### config.mk
export PLATFORM = asap7
export DESIGN_NAME = demux_rr_sched8_flat
export DESIGN_NICKNAME = d
export VERILOG_FILES = /design/src/rtl/demux_rr_sched8_pkg.sv /design/src/rtl/demux_rr_sched8_if.sv /design/src/rtl/demux_rr_sched8_rr_pick8.sv /design/src/rtl/demux_rr_sched8.sv /design/src/flat_wrapper.sv
export SDC_FILE = /design/constraint.sdc
export NUM_CORES = 1
export LEC_CHECK = 0
export BUFFER_PORTS_ARGS = -buffer_cell BUFx2_ASAP7_75t_R
export CAP_MARGIN = 10
export CELL_PAD_IN_SITES_DETAIL_PLACEMENT = 1
export CELL_PAD_IN_SITES_GLOBAL_PLACEMENT = 1
export CORE_MARGIN = 1
export CORE_UTILIZATION = 46
export CORNER = WC
export CTS_CLUSTER_SIZE = 30
export DETAILED_ROUTE_END_ITERATION = 12
export GPL_TIMING_DRIVEN = 0
export PLACE_DENSITY = 0.88
export SLEW_MARGIN = 20
export SYNTH_ARGS = -nofsm -noshare
export SYNTH_HDL_FRONTEND = slang
export SYNTH_HIERARCHICAL = 1
export SYNTH_MINIMUM_KEEP_SIZE = 0
export SYNTH_SLANG_ARGS = --single-unit
### constraint.sdc
# times in ps, capacitances in fF
create_clock -name clk -period 690 [get_ports clk]
set_input_delay 138 -clock clk [delete_from_list [all_inputs] [get_ports clk]]
set_output_delay 138 -clock clk [all_outputs]
set_load 5 [all_outputs]
### src/rtl/demux_rr_sched8_pkg.sv
`default_nettype none
// ============================================================================
//  Module   : demux_sched_pkg
//  Brief    : Shared constants, state encoding and helpers for demux_rr_sched8
//  Revision : 1.0
// ============================================================================
package demux_sched_pkg;

    localparam int NUM_DEST = 8;
    localparam int SEL_W    = 3;

    typedef enum logic [0:0] {
        IDLE  = 1'b0,
        GRANT = 1'b1
    } state_t;

    // Last-served pointer starts at 7 so the first search begins at destination 0
    localparam logic [SEL_W-1:0] c_ptr_rst = 3'd7;

    function automatic logic [NUM_DEST-1:0] onehot8(input logic [SEL_W-1:0] idx);
        return NUM_DEST'(1) << idx;
    endfunction

endpackage : demux_sched_pkg
`default_nettype wire

### src/rtl/demux_rr_sched8_if.sv
`default_nettype none
// ============================================================================
//  Module   : demux_rr_sched8_if
//  Brief    : Source / destination bus of the round-robin demux scheduler
//  Revision : 1.0
// ============================================================================
interface demux_rr_sched8_if
    import demux_sched_pkg::*;
#(
    parameter int DW = 1
);
    logic                en;
    logic                in_valid;
    logic [DW-1:0]       in_data;
    logic                in_ready;
    logic [NUM_DEST-1:0] dest_ready;
    logic [SEL_W-1:0]    sel;
    logic                grant_valid;
    logic [NUM_DEST-1:0] out_valid;
    logic [DW-1:0]       out_data;

    // Scheduler side
    modport master (
        input  en, in_valid, in_data, dest_ready,
        output in_ready, sel, grant_valid, out_valid, out_data
    );

    // Source and destination side
    modport slave (
        output en, in_valid, in_data, dest_ready,
        input  in_ready, sel, grant_valid, out_valid, out_data
    );
endinterface : demux_rr_sched8_if
`default_nettype wire

### src/rtl/demux_rr_sched8_rr_pick8.sv
`default_nettype none
// ============================================================================
//  Module   : rr_pick8
//  Brief    : Rotating-priority finder; first request after 'last', wrapping
//  Revision : 1.0
// ============================================================================
module rr_pick8
    import demux_sched_pkg::*;
(
    input  logic [NUM_DEST-1:0] req,
    input  logic [SEL_W-1:0]    last,
    output logic [SEL_W-1:0]    pick,
    output logic                any
);

    // Scan from farthest to nearest so the nearest request after 'last' wins
    always_comb begin
        pick = '0;
        any  = |req;
        for (int i = NUM_DEST; i >= 1; i--) begin
            if (req[last + SEL_W'(i)]) begin
                pick = last + SEL_W'(i);
            end
        end
    end

endmodule : rr_pick8
`default_nettype wire

### src/rtl/demux_rr_sched8.sv
`default_nettype none
// ============================================================================
//  Module   : demux_rr_sched8
//  Brief    : Round-robin burst scheduler driving a 1-to-8 demux
//  Revision : 1.0
// ============================================================================
module demux_rr_sched8
    import demux_sched_pkg::*;
#(
    parameter int DW    = 1,
    parameter int BURST = 4
)(
    input  logic               clk,
    input  logic               rst,
    demux_rr_sched8_if.master  bus
);

    localparam logic [7:0] c_last_beat = 8'(BURST - 1);

    state_t              r_state;
    state_t              w_state_nxt;
    logic [SEL_W-1:0]    r_ptr;
    logic [SEL_W-1:0]    r_cur;
    logic [7:0]          r_beat;
    logic [NUM_DEST-1:0] r_out_valid;
    logic [DW-1:0]       r_out_data;

    logic [SEL_W-1:0]    w_pick;
    logic                w_any;
    logic                w_cur_rdy;
    logic                w_in_ready;
    logic                w_grant_valid;
    logic                w_xfer;
    logic                w_last;
    logic                w_arb;
    logic                w_release;

    rr_pick8 u_pick (
        .req  (bus.dest_ready),
        .last (r_ptr),
        .pick (w_pick),
        .any  (w_any)
    );

    assign w_cur_rdy = bus.dest_ready[r_cur];
    assign w_xfer    = bus.in_valid & w_in_ready;
    assign w_last    = (r_beat == c_last_beat);
    assign w_arb     = (r_state == IDLE)  && (w_state_nxt == GRANT);
    assign w_release = (r_state == GRANT) && (w_state_nxt == IDLE);

    always_ff @(posedge clk) begin
        if (rst) begin
            r_state <= IDLE;
        end else begin
            r_state <= w_state_nxt;
        end
    end

    always_comb begin
        w_state_nxt = r_state;
        case (r_state)
            IDLE: begin
                if (bus.en && w_any) begin
                    w_state_nxt = GRANT;
                end
            end
            GRANT: begin
                // A ready drop releases without a transfer since in_ready is low
                if ((w_xfer && w_last) || (bus.en && !w_cur_rdy)) begin
                    w_state_nxt = IDLE;
                end
            end
            default: w_state_nxt = IDLE;
        endcase
    end

    // in_ready is masked by rst so an item offered during reset is never taken
    always_comb begin
        w_in_ready    = 1'b0;
        w_grant_valid = 1'b0;
        if (r_state == GRANT) begin
            w_grant_valid = 1'b1;
            w_in_ready    = bus.en & w_cur_rdy & ~rst;
        end
    end

    always_ff @(posedge clk) begin
        if (rst) begin
            r_ptr       <= c_ptr_rst;
            r_cur       <= '0;
            r_beat      <= '0;
            r_out_valid <= '0;
            r_out_data  <= '0;
        end else begin
            r_out_valid <= w_xfer ? onehot8(r_cur) : '0;
            if (w_xfer) begin
                r_out_data <= bus.in_data;
                r_beat     <= r_beat + 8'd1;
            end
            if (w_arb) begin
                r_cur  <= w_pick;
                r_beat <= '0;
            end
            if (w_release) begin
                r_ptr <= r_cur;
            end
        end
    end

    assign bus.in_ready    = w_in_ready;
    assign bus.grant_valid = w_grant_valid;
    assign bus.sel         = r_cur;
    assign bus.out_valid   = r_out_valid;
    assign bus.out_data    = r_out_data;

endmodule : demux_rr_sched8
`default_nettype wire

### src/flat_wrapper.sv
// flat-port wrapper written by rule: the top's interface ports become plain ports
module demux_rr_sched8_flat import demux_sched_pkg::*;
#(
    parameter int DW    = 1,
    parameter int BURST = 4
)
  (clk, rst, bus_en, bus_in_valid, bus_in_data, bus_dest_ready, bus_in_ready, bus_sel, bus_grant_valid, bus_out_valid, bus_out_data);
  demux_rr_sched8_if #(.DW(DW)) bus_i ();
  input  logic clk;
  input  logic rst;
  input wire logic [$bits(bus_i.en)-1:0] bus_en;
  input wire logic [$bits(bus_i.in_valid)-1:0] bus_in_valid;
  input wire logic [$bits(bus_i.in_data)-1:0] bus_in_data;
  input wire logic [$bits(bus_i.dest_ready)-1:0] bus_dest_ready;
  output wire logic [$bits(bus_i.in_ready)-1:0] bus_in_ready;
  output wire logic [$bits(bus_i.sel)-1:0] bus_sel;
  output wire logic [$bits(bus_i.grant_valid)-1:0] bus_grant_valid;
  output wire logic [$bits(bus_i.out_valid)-1:0] bus_out_valid;
  output wire logic [$bits(bus_i.out_data)-1:0] bus_out_data;
  assign bus_i.en = bus_en;
  assign bus_i.in_valid = bus_in_valid;
  assign bus_i.in_data = bus_in_data;
  assign bus_i.dest_ready = bus_dest_ready;
  assign bus_in_ready = bus_i.in_ready;
  assign bus_sel = bus_i.sel;
  assign bus_grant_valid = bus_i.grant_valid;
  assign bus_out_valid = bus_i.out_valid;
  assign bus_out_data = bus_i.out_data;
  demux_rr_sched8 #(.DW(DW), .BURST(BURST)) u_core (.clk(clk), .rst(rst), .bus(bus_i));
endmodule
==> run_results.csv, run 1 <==
group,metric,value,unit
setup_path,crit_path_end_kind,"flop",
finish,final_core_util,0.538,
global_route,grt_start_max_net_pins,15,
timing,hold_viol,0,
cts,clk_pin_slew_worst_paths,66,ps
floorplan,die_w,10.1,um
logic_synthesis,yosys.area.top_type_share,0.233,
min_path,min_path_cells,2,
timing,slew_headroom,0.646,
floorplan,dieArea,101,um^2
placed_design,post-dp-hpwl,501,um
cts,postCtsHoldBufs,0,
finish,drive_above_1_share,0.449,
cts,cts.sinks,24,
logic_synthesis,syn_area,30.0,um^2
logic_synthesis,synth_area_per_cell,0.118,um^2
timing,final.setup.tns,0,ps
cts,cts-htree-levels,1,
timing,fin_skew,7.73,ps
timing,fin_crit,644,ps
route,via_per_inst,6.98,
route,drtIter0Drc,38,
floorplan,io_pins,27,
cts,numCtsBuffers,3,
route,wl_per_cell,1.79,um
logic_synthesis,yosys_warnings,34,
timing,whs,109,ps
setup_path,r2r_end,"u_core/bus.sel[0]$_SDFFE_PP0P_",
setup_path,cp.arrival,725,ps
placed_design,gp_congestion,0.532,
global_route,grt_pass1_wl,1010,um
global_route,overflow,0,
floorplan,rows,29,
placed_design,place_area,33.6,um^2
flow_run,maxCapViolCount,0,
setup_path,cp_max_fo,10,
cts,cts_root_buf,"BUFx2",
timing,setup_viol,0,
logic_synthesis,syn_inst,255,
floorplan,core_area,63.0,um^2
min_path,min_from,"u_core/r_ptr[2]$_SDFFE_PP1P_",
placed_design,port_buffers,26,
route,drt_wl_total,615,um
cts,insertion_delay,77,ps
setup_path,ff2ff_setup_slack,46,ps
min_path,min_to,"u_core/r_ptr[2]$_SDFFE_PP1P_",
placed_design,dpl.cell_count,339,
timing,drv_slew,0,
route,wl_m2,240,um
cts,cts_max_path_buffers,2,
min_path,hold_path.class,"flop to flop",
route,num_vias,2393,
finish,final_cells,343,
route,wl_m3,310,um
timing,min_period_over_period,0.934,
logic_synthesis,synth.ff_latch_count,24,
global_route,grt_usage,0.0758,
finish,final_area,33.9,um^2
floorplan,start_util,0.476,
finish,num_antenna_cells,0,
timing,rsz0062_at_grt,"no",
setup_path,r2r_cells,13,
route,top_layer,"M5",
cts,postCtsSetupBuffers,0,
setup_path,path_class,"flop to flop",
floorplan,die_height,10.1,um
timing,max_freq,1550,MHz
setup_path,worstSetupStartpointType,"flop",
logic_synthesis,synth_area_leaders,"DFFHQNx1 (23%), OA211x2 (8.9%), NAND2x1 (6.1%)",
power,peakVddDrop,701,uV
power,pwr_density_cell,2740,nW/um^2
logic_synthesis,yosysSeqAreaShare,0.233,
setup_path,crit_start,"u_core/r_ptr[0]$_SDFFE_PP1P_",
logic_synthesis,synth.distinct_cells,35,
route,drt_first_pass_iters,2,
route,post-route-drc-count,0,
setup_path,r2r-start,"u_core/r_ptr[0]$_SDFFE_PP1P_",
finish,syn_to_final_growth,12.9,%
cts,cts_resized,0,
global_route,grt_pass1_vias,2296,
setup_path,critical_path_required,771,ps
finish,fillCellCount,483,
cts,tritoncts,"done",
route,ant_nets,0,
logic_synthesis,synth_top_area_cell,"DFFHQNx1",
outcome,outcome,"finished, final reports clean",
timing,worst_pin_slew,113,ps
finish,layout.nets,299,
power,power_leakage,437,nW
route,m4WireLength,53,um
logic_synthesis,synth_nets,268,
[cell families after synthesis]
logic type / synth area share
AND/OR/NAND/NOR: 0.303
AO/OA/AOI/OAI: 0.294
flip-flops: 0.233
buffers and inverters: 0.116
XOR/XNOR: 0.0535
[registers in the layout, summed over array words and instances, names as in the netlist]
| signal | cells |
|---|---|
| u_core/bus.out_valid | 8 |
| u_core/r_beat | 8 |
| u_core/bus.sel | 3 |
| u_core/r_ptr | 3 |
| u_core/bus.out_data | 1 |
| u_core/r_state | 1 |
[per-stage QoR]
stage,setup WS (ps),power (W)
3_5_place_dp,53.1,0.0000799
4_1_cts,44.2,0.0000931
5_1_grt,25.9,0.0000960
6_report,45.8,0.0000929
2_1_floorplan,90.8,0.0000735
3_3_place_gp,55.0,0.0000792
[worst max-delay path by stage]
| stage | cells after the start | slack, ps | endpoint |
|---|---|---|---|
| global placement | 12 | 55 | u_core/bus.sel[0]$_SDFFE_PP0P_ |
| detailed placement | 12 | 53 | u_core/bus.sel[0]$_SDFFE_PP0P_ |
| global route | 12 | 26 | u_core/bus.sel[0]$_SDFFE_PP0P_ |
| floorplan | 13 | 91 | u_core/bus.sel[0]$_SDFFE_PP0P_ |
| finish | 13 | 46 | u_core/bus.sel[0]$_SDFFE_PP0P_ |
| CTS | 13 | 44 | u_core/bus.sel[0]$_SDFFE_PP0P_ |
[power by group]
| group | total [W] | leakage [nW] | internal (W) | switching, W |
|---|---|---|---|---|
| logic | 0.0000442 | 370 | 0.0000212 | 0.0000227 |
| registers | 0.0000343 | 63.8 | 0.0000337 | 0.000000547 |
| clock network | 0.0000144 | 3.89 | 0.00000407 | 0.0000104 |
[worst max-delay path: stages, from the launching register on]
cell	delay (ps)
DFFHQNx1	100
INVx1	44
BUFx12f	40
INVx1	28
AO21x1	49
AO22x2	46
AO221x1	63
AO21x1	39
AO221x1	42
OA211x2	51
BUFx6f	27
OR2x2	34
OA211x2	53
BUFx2	31
[cell usage after synthesis, drive strengths merged]
master	n
AND2	17
AND3	13
AND4	4
AO21	11
AO211	4
AO22	1
AO221	3
AOI21	4
AOI22	3
BUF	16
DFFHQN	24
INV	35
NAND2	21
NOR2	6
NOR3	2
OA21	7
OA211	23
OA221	1
OAI21	13
OAI22	2
OR2	9
OR3	18
OR4	4
OR5	4
XNOR2	6
XOR2	4
[cell usage in the layout, fill, tap and decap left out, types with 2 or more instances in the layout]
master and count:
AND2x2 16, AND3x1 13, AND4x1 2, AND4x2 2, AO211x2 4, AO21x1 11
AO221x1 3, AOI21x1 4, AOI22x1 3, BUFx2 34, BUFx3 3, BUFx6f 6
DFFHQNx1 24, INVx1 30, INVx2 5, NAND2x1 21, NOR2x1 6, NOR3x1 2
OA211x2 23, OA21x2 7, OAI21x1 13, OAI22x1 2, OR2x2 9, OR3x1 18
OR4x1 2, OR4x2 2, OR5x1 3, XNOR2x2 6, XOR2x2 4
[area by class of cell]
class / instances / area [um^2] / share of cell area
multi-input combinational: 180 / 19.5 / 0.576
sequential: 24 / 7.00 / 0.207
timing repair buffer: 26 / 1.90 / 0.0560
buffer: 16 / 1.88 / 0.0555
tap: 58 / 1.69 / 0.0499
inverter: 35 / 1.60 / 0.0474
clock buffer: 3 / 0.219 / 0.00646
clock inverter: 1 / 0.0729 / 0.00215
[layer usage]
layer | vias to the layer above | global-route usage
M7 | - | 0
M6 | 0 | 0
M5 | 0 | 0.0123
M4 | 17 | 0.0215
M3 | 103 | 0.161
M2 | 1326 | 0.169
M1 | 947 | -
Power figures use the tool's default switching activity.
==> inputs of run 2 (changes only) <==
- CORE_MARGIN: 1 -> default
- PLACE_DENSITY: 0.88 -> default
- PLACE_DENSITY_LB_ADDON: default -> 0.05
==> run 2 against run 1 <==
  * Non-clock buffer count unchanged
  * Routed wire length down 3.1%
  * Global-route usage down 0.18 points
  * Combinational power about the same
  * Critical endpoint unchanged
==> run_results.csv, run 2 (same netlist as run 1, synthesis figures left out) <==
group,metric,value,unit
finish,syn_to_final_growth,12.9,%
setup_path,critical_path_required,777,ps
setup_path,path_cells,"INVx1 -> INVx2 -> OA211x2 -> OR3x1 -> AND2x2 -> AO21x1 -> AO221x1 -> OA211x2 -> BUFx6f -> OR2x2 -> OA211x2 -> BUFx2",
global_route,grt_pass1_wl,976,um
flow_run,maxCapViolCount,0,
setup_path,path_depth,12,
timing,final.setup.tns,0,ps
placed_design,post-dp-hpwl,497,um
setup_path,cp.arrival,730,ps
cts,postCtsHoldBufs,0,
cts,clk_pin_slew_worst_paths,68,ps
finish,fillCellCount,466,
route,ant_nets,0,
floorplan,dieArea,101,um^2
finish,num_antenna_cells,0,
timing,worst_pin_slew,108,ps
global_route,grt_usage,0.0740,
finish,final_core_util,0.538,
setup_path,cpMostUsedCell,"OA211x2",
global_route,overflow,0,
floorplan,start_util,0.476,
power,power_leakage,437,nW
timing,slew_headroom,0.662,
power,pwr_density_cell,2740,nW/um^2
finish,final_common_cell,"BUFx2",
cts,postCtsSetupBuffers,0,
route,drtIter0Drc,46,
timing,min_period_over_period,0.933,
setup_path,path_delay_family,"compound AO/OA/AOI/OAI gates",
timing,fin_skew,7.62,ps
cts,cts.sinks,24,
timing,fin_crit,644,ps
timing,setup_viol,0,
setup_path,r2r_cells,12,
global_route,grt_pass1_vias,2135,
route,num_vias,2314,
finish,seq_area,7.00,um^2
outcome,outcome,"finished, final reports clean",
setup_path,critical_path.slowest_cell,"DFFHQNx1",
placed_design,port_buffers,26,
floorplan,rows,29,
timing,max_freq,1550,MHz
setup_path,worstSetupStartpointType,"flop",
min_path,min_path_cells,2,
cts,cts_root_buf,"BUFx2",
timing,hold_viol,0,
route,wl_per_cell,1.74,um
setup_path,crit_buf_inv,4,
timing,rsz0062_at_grt,"no",
route,drt_first_pass_iters,3,
cts,cts_max_path_buffers,2,
floorplan,core_area,63.0,um^2
power,peakVddDrop,763,uV
timing,drv_slew,0,
finish,layout.nets,299,
floorplan,die_w,10.1,um
floorplan,io_pins,27,
cts,numCtsBuffers,3,
setup_path,crit_path_end_kind,"flop",
route,post-route-drc-count,0,
global_route,grt_start_max_net_pins,15,
setup_path,cp_max_fo,10,
finish,multi_input_area,19.5,um^2
route,drt_wl_total,596,um
finish,drive_above_1_share,0.449,
placed_design,gp_congestion,0.509,
cts,insertion_delay,75,ps
cts,tritoncts,"done",
setup_path,path_class,"flop to flop",
setup_path,slowest_delay,100,ps
finish,layout_common_cells,"BUFx2 (34), INVx1 (30), DFFHQNx1 (24)",
route,via_per_inst,6.75,
floorplan,die_height,10.1,um
min_path,hold_path.class,"flop to flop",
cts,cts-htree-levels,1,
cts,cts_resized,0,
[run 2: cell counts in the layout (fill, tap and decap cells not counted)]
Identical to the previous run, type by type.
[run 2: where the power goes]
| group | internal [W] | switching [W] |
|---|---|---|
| Combinational | 0.0000212 | 0.0000227 |
| Clock | 0.00000407 | 0.0000103 |
| Sequential | 0.0000337 | 0.000000528 |
| Total | 0.0000589 | 0.0000336 |
[run 2: per-layer routing]
| layer | vias up | wire, um | GRT usage |
|---|---|---|---|
| M2 | 1280 | 270 | 0.186 |
| M6 | 0 | 0 | 0 |
| M1 | 947 | - | - |
| M5 | 0 | 7 | 0.00676 |
| M3 | 76 | 273 | 0.141 |
| M7 | - | 0 | 0 |
| M4 | 11 | 45 | 0.0239 |
[run 2: area by class of cell]
cell class | instances | area share
clock inverter | 1 | 0.00215
inverter | 35 | 0.0474
multi-input combinational | 180 | 0.576
tap | 58 | 0.0499
buffer | 16 | 0.0555
sequential | 24 | 0.207
clock buffer | 3 | 0.00646
timing repair buffer | 26 | 0.0560
[run 2: worst paths after layout]
kind | start | to | slack, ps
setup / recovery | u_core/r_ptr[1]$_SDFFE_PP1P_ | u_core/bus.sel[0]$_SDFFE_PP0P_ | 46
setup reg to reg | u_core/r_ptr[1]$_SDFFE_PP1P_ | u_core/bus.sel[0]$_SDFFE_PP0P_ | 46
hold reg to reg | u_core/r_ptr[0]$_SDFFE_PP1P_ | u_core/r_ptr[0]$_SDFFE_PP1P_ | 108
hold / removal | u_core/r_ptr[0]$_SDFFE_PP1P_ | u_core/r_ptr[0]$_SDFFE_PP1P_ | 108
[run 2: tightest hold or removal path, delay by kind of cell, from the launching register on]
family,cells,cell delay [ps]
AO/OA/AOI/OAI,1,35
AND/OR/NAND/NOR,1,16
flip-flops,1,90
[run 2: metrics by stage]
stage                     total power [W]  setup WS (ps)  cell area, um^2  std cells  hold slack (ps)
final                           0.0000929           46.5             33.9        343              108
after global routing            0.0000960           29.5             33.9        343              111
after CTS                       0.0000930           47.6             33.9        343              108
after detailed placement        0.0000799           49.3             33.6        339              109
after global placement          0.0000796           51.1             33.6        339              108
after floorplan                 0.0000735           90.8             30.0        255              103
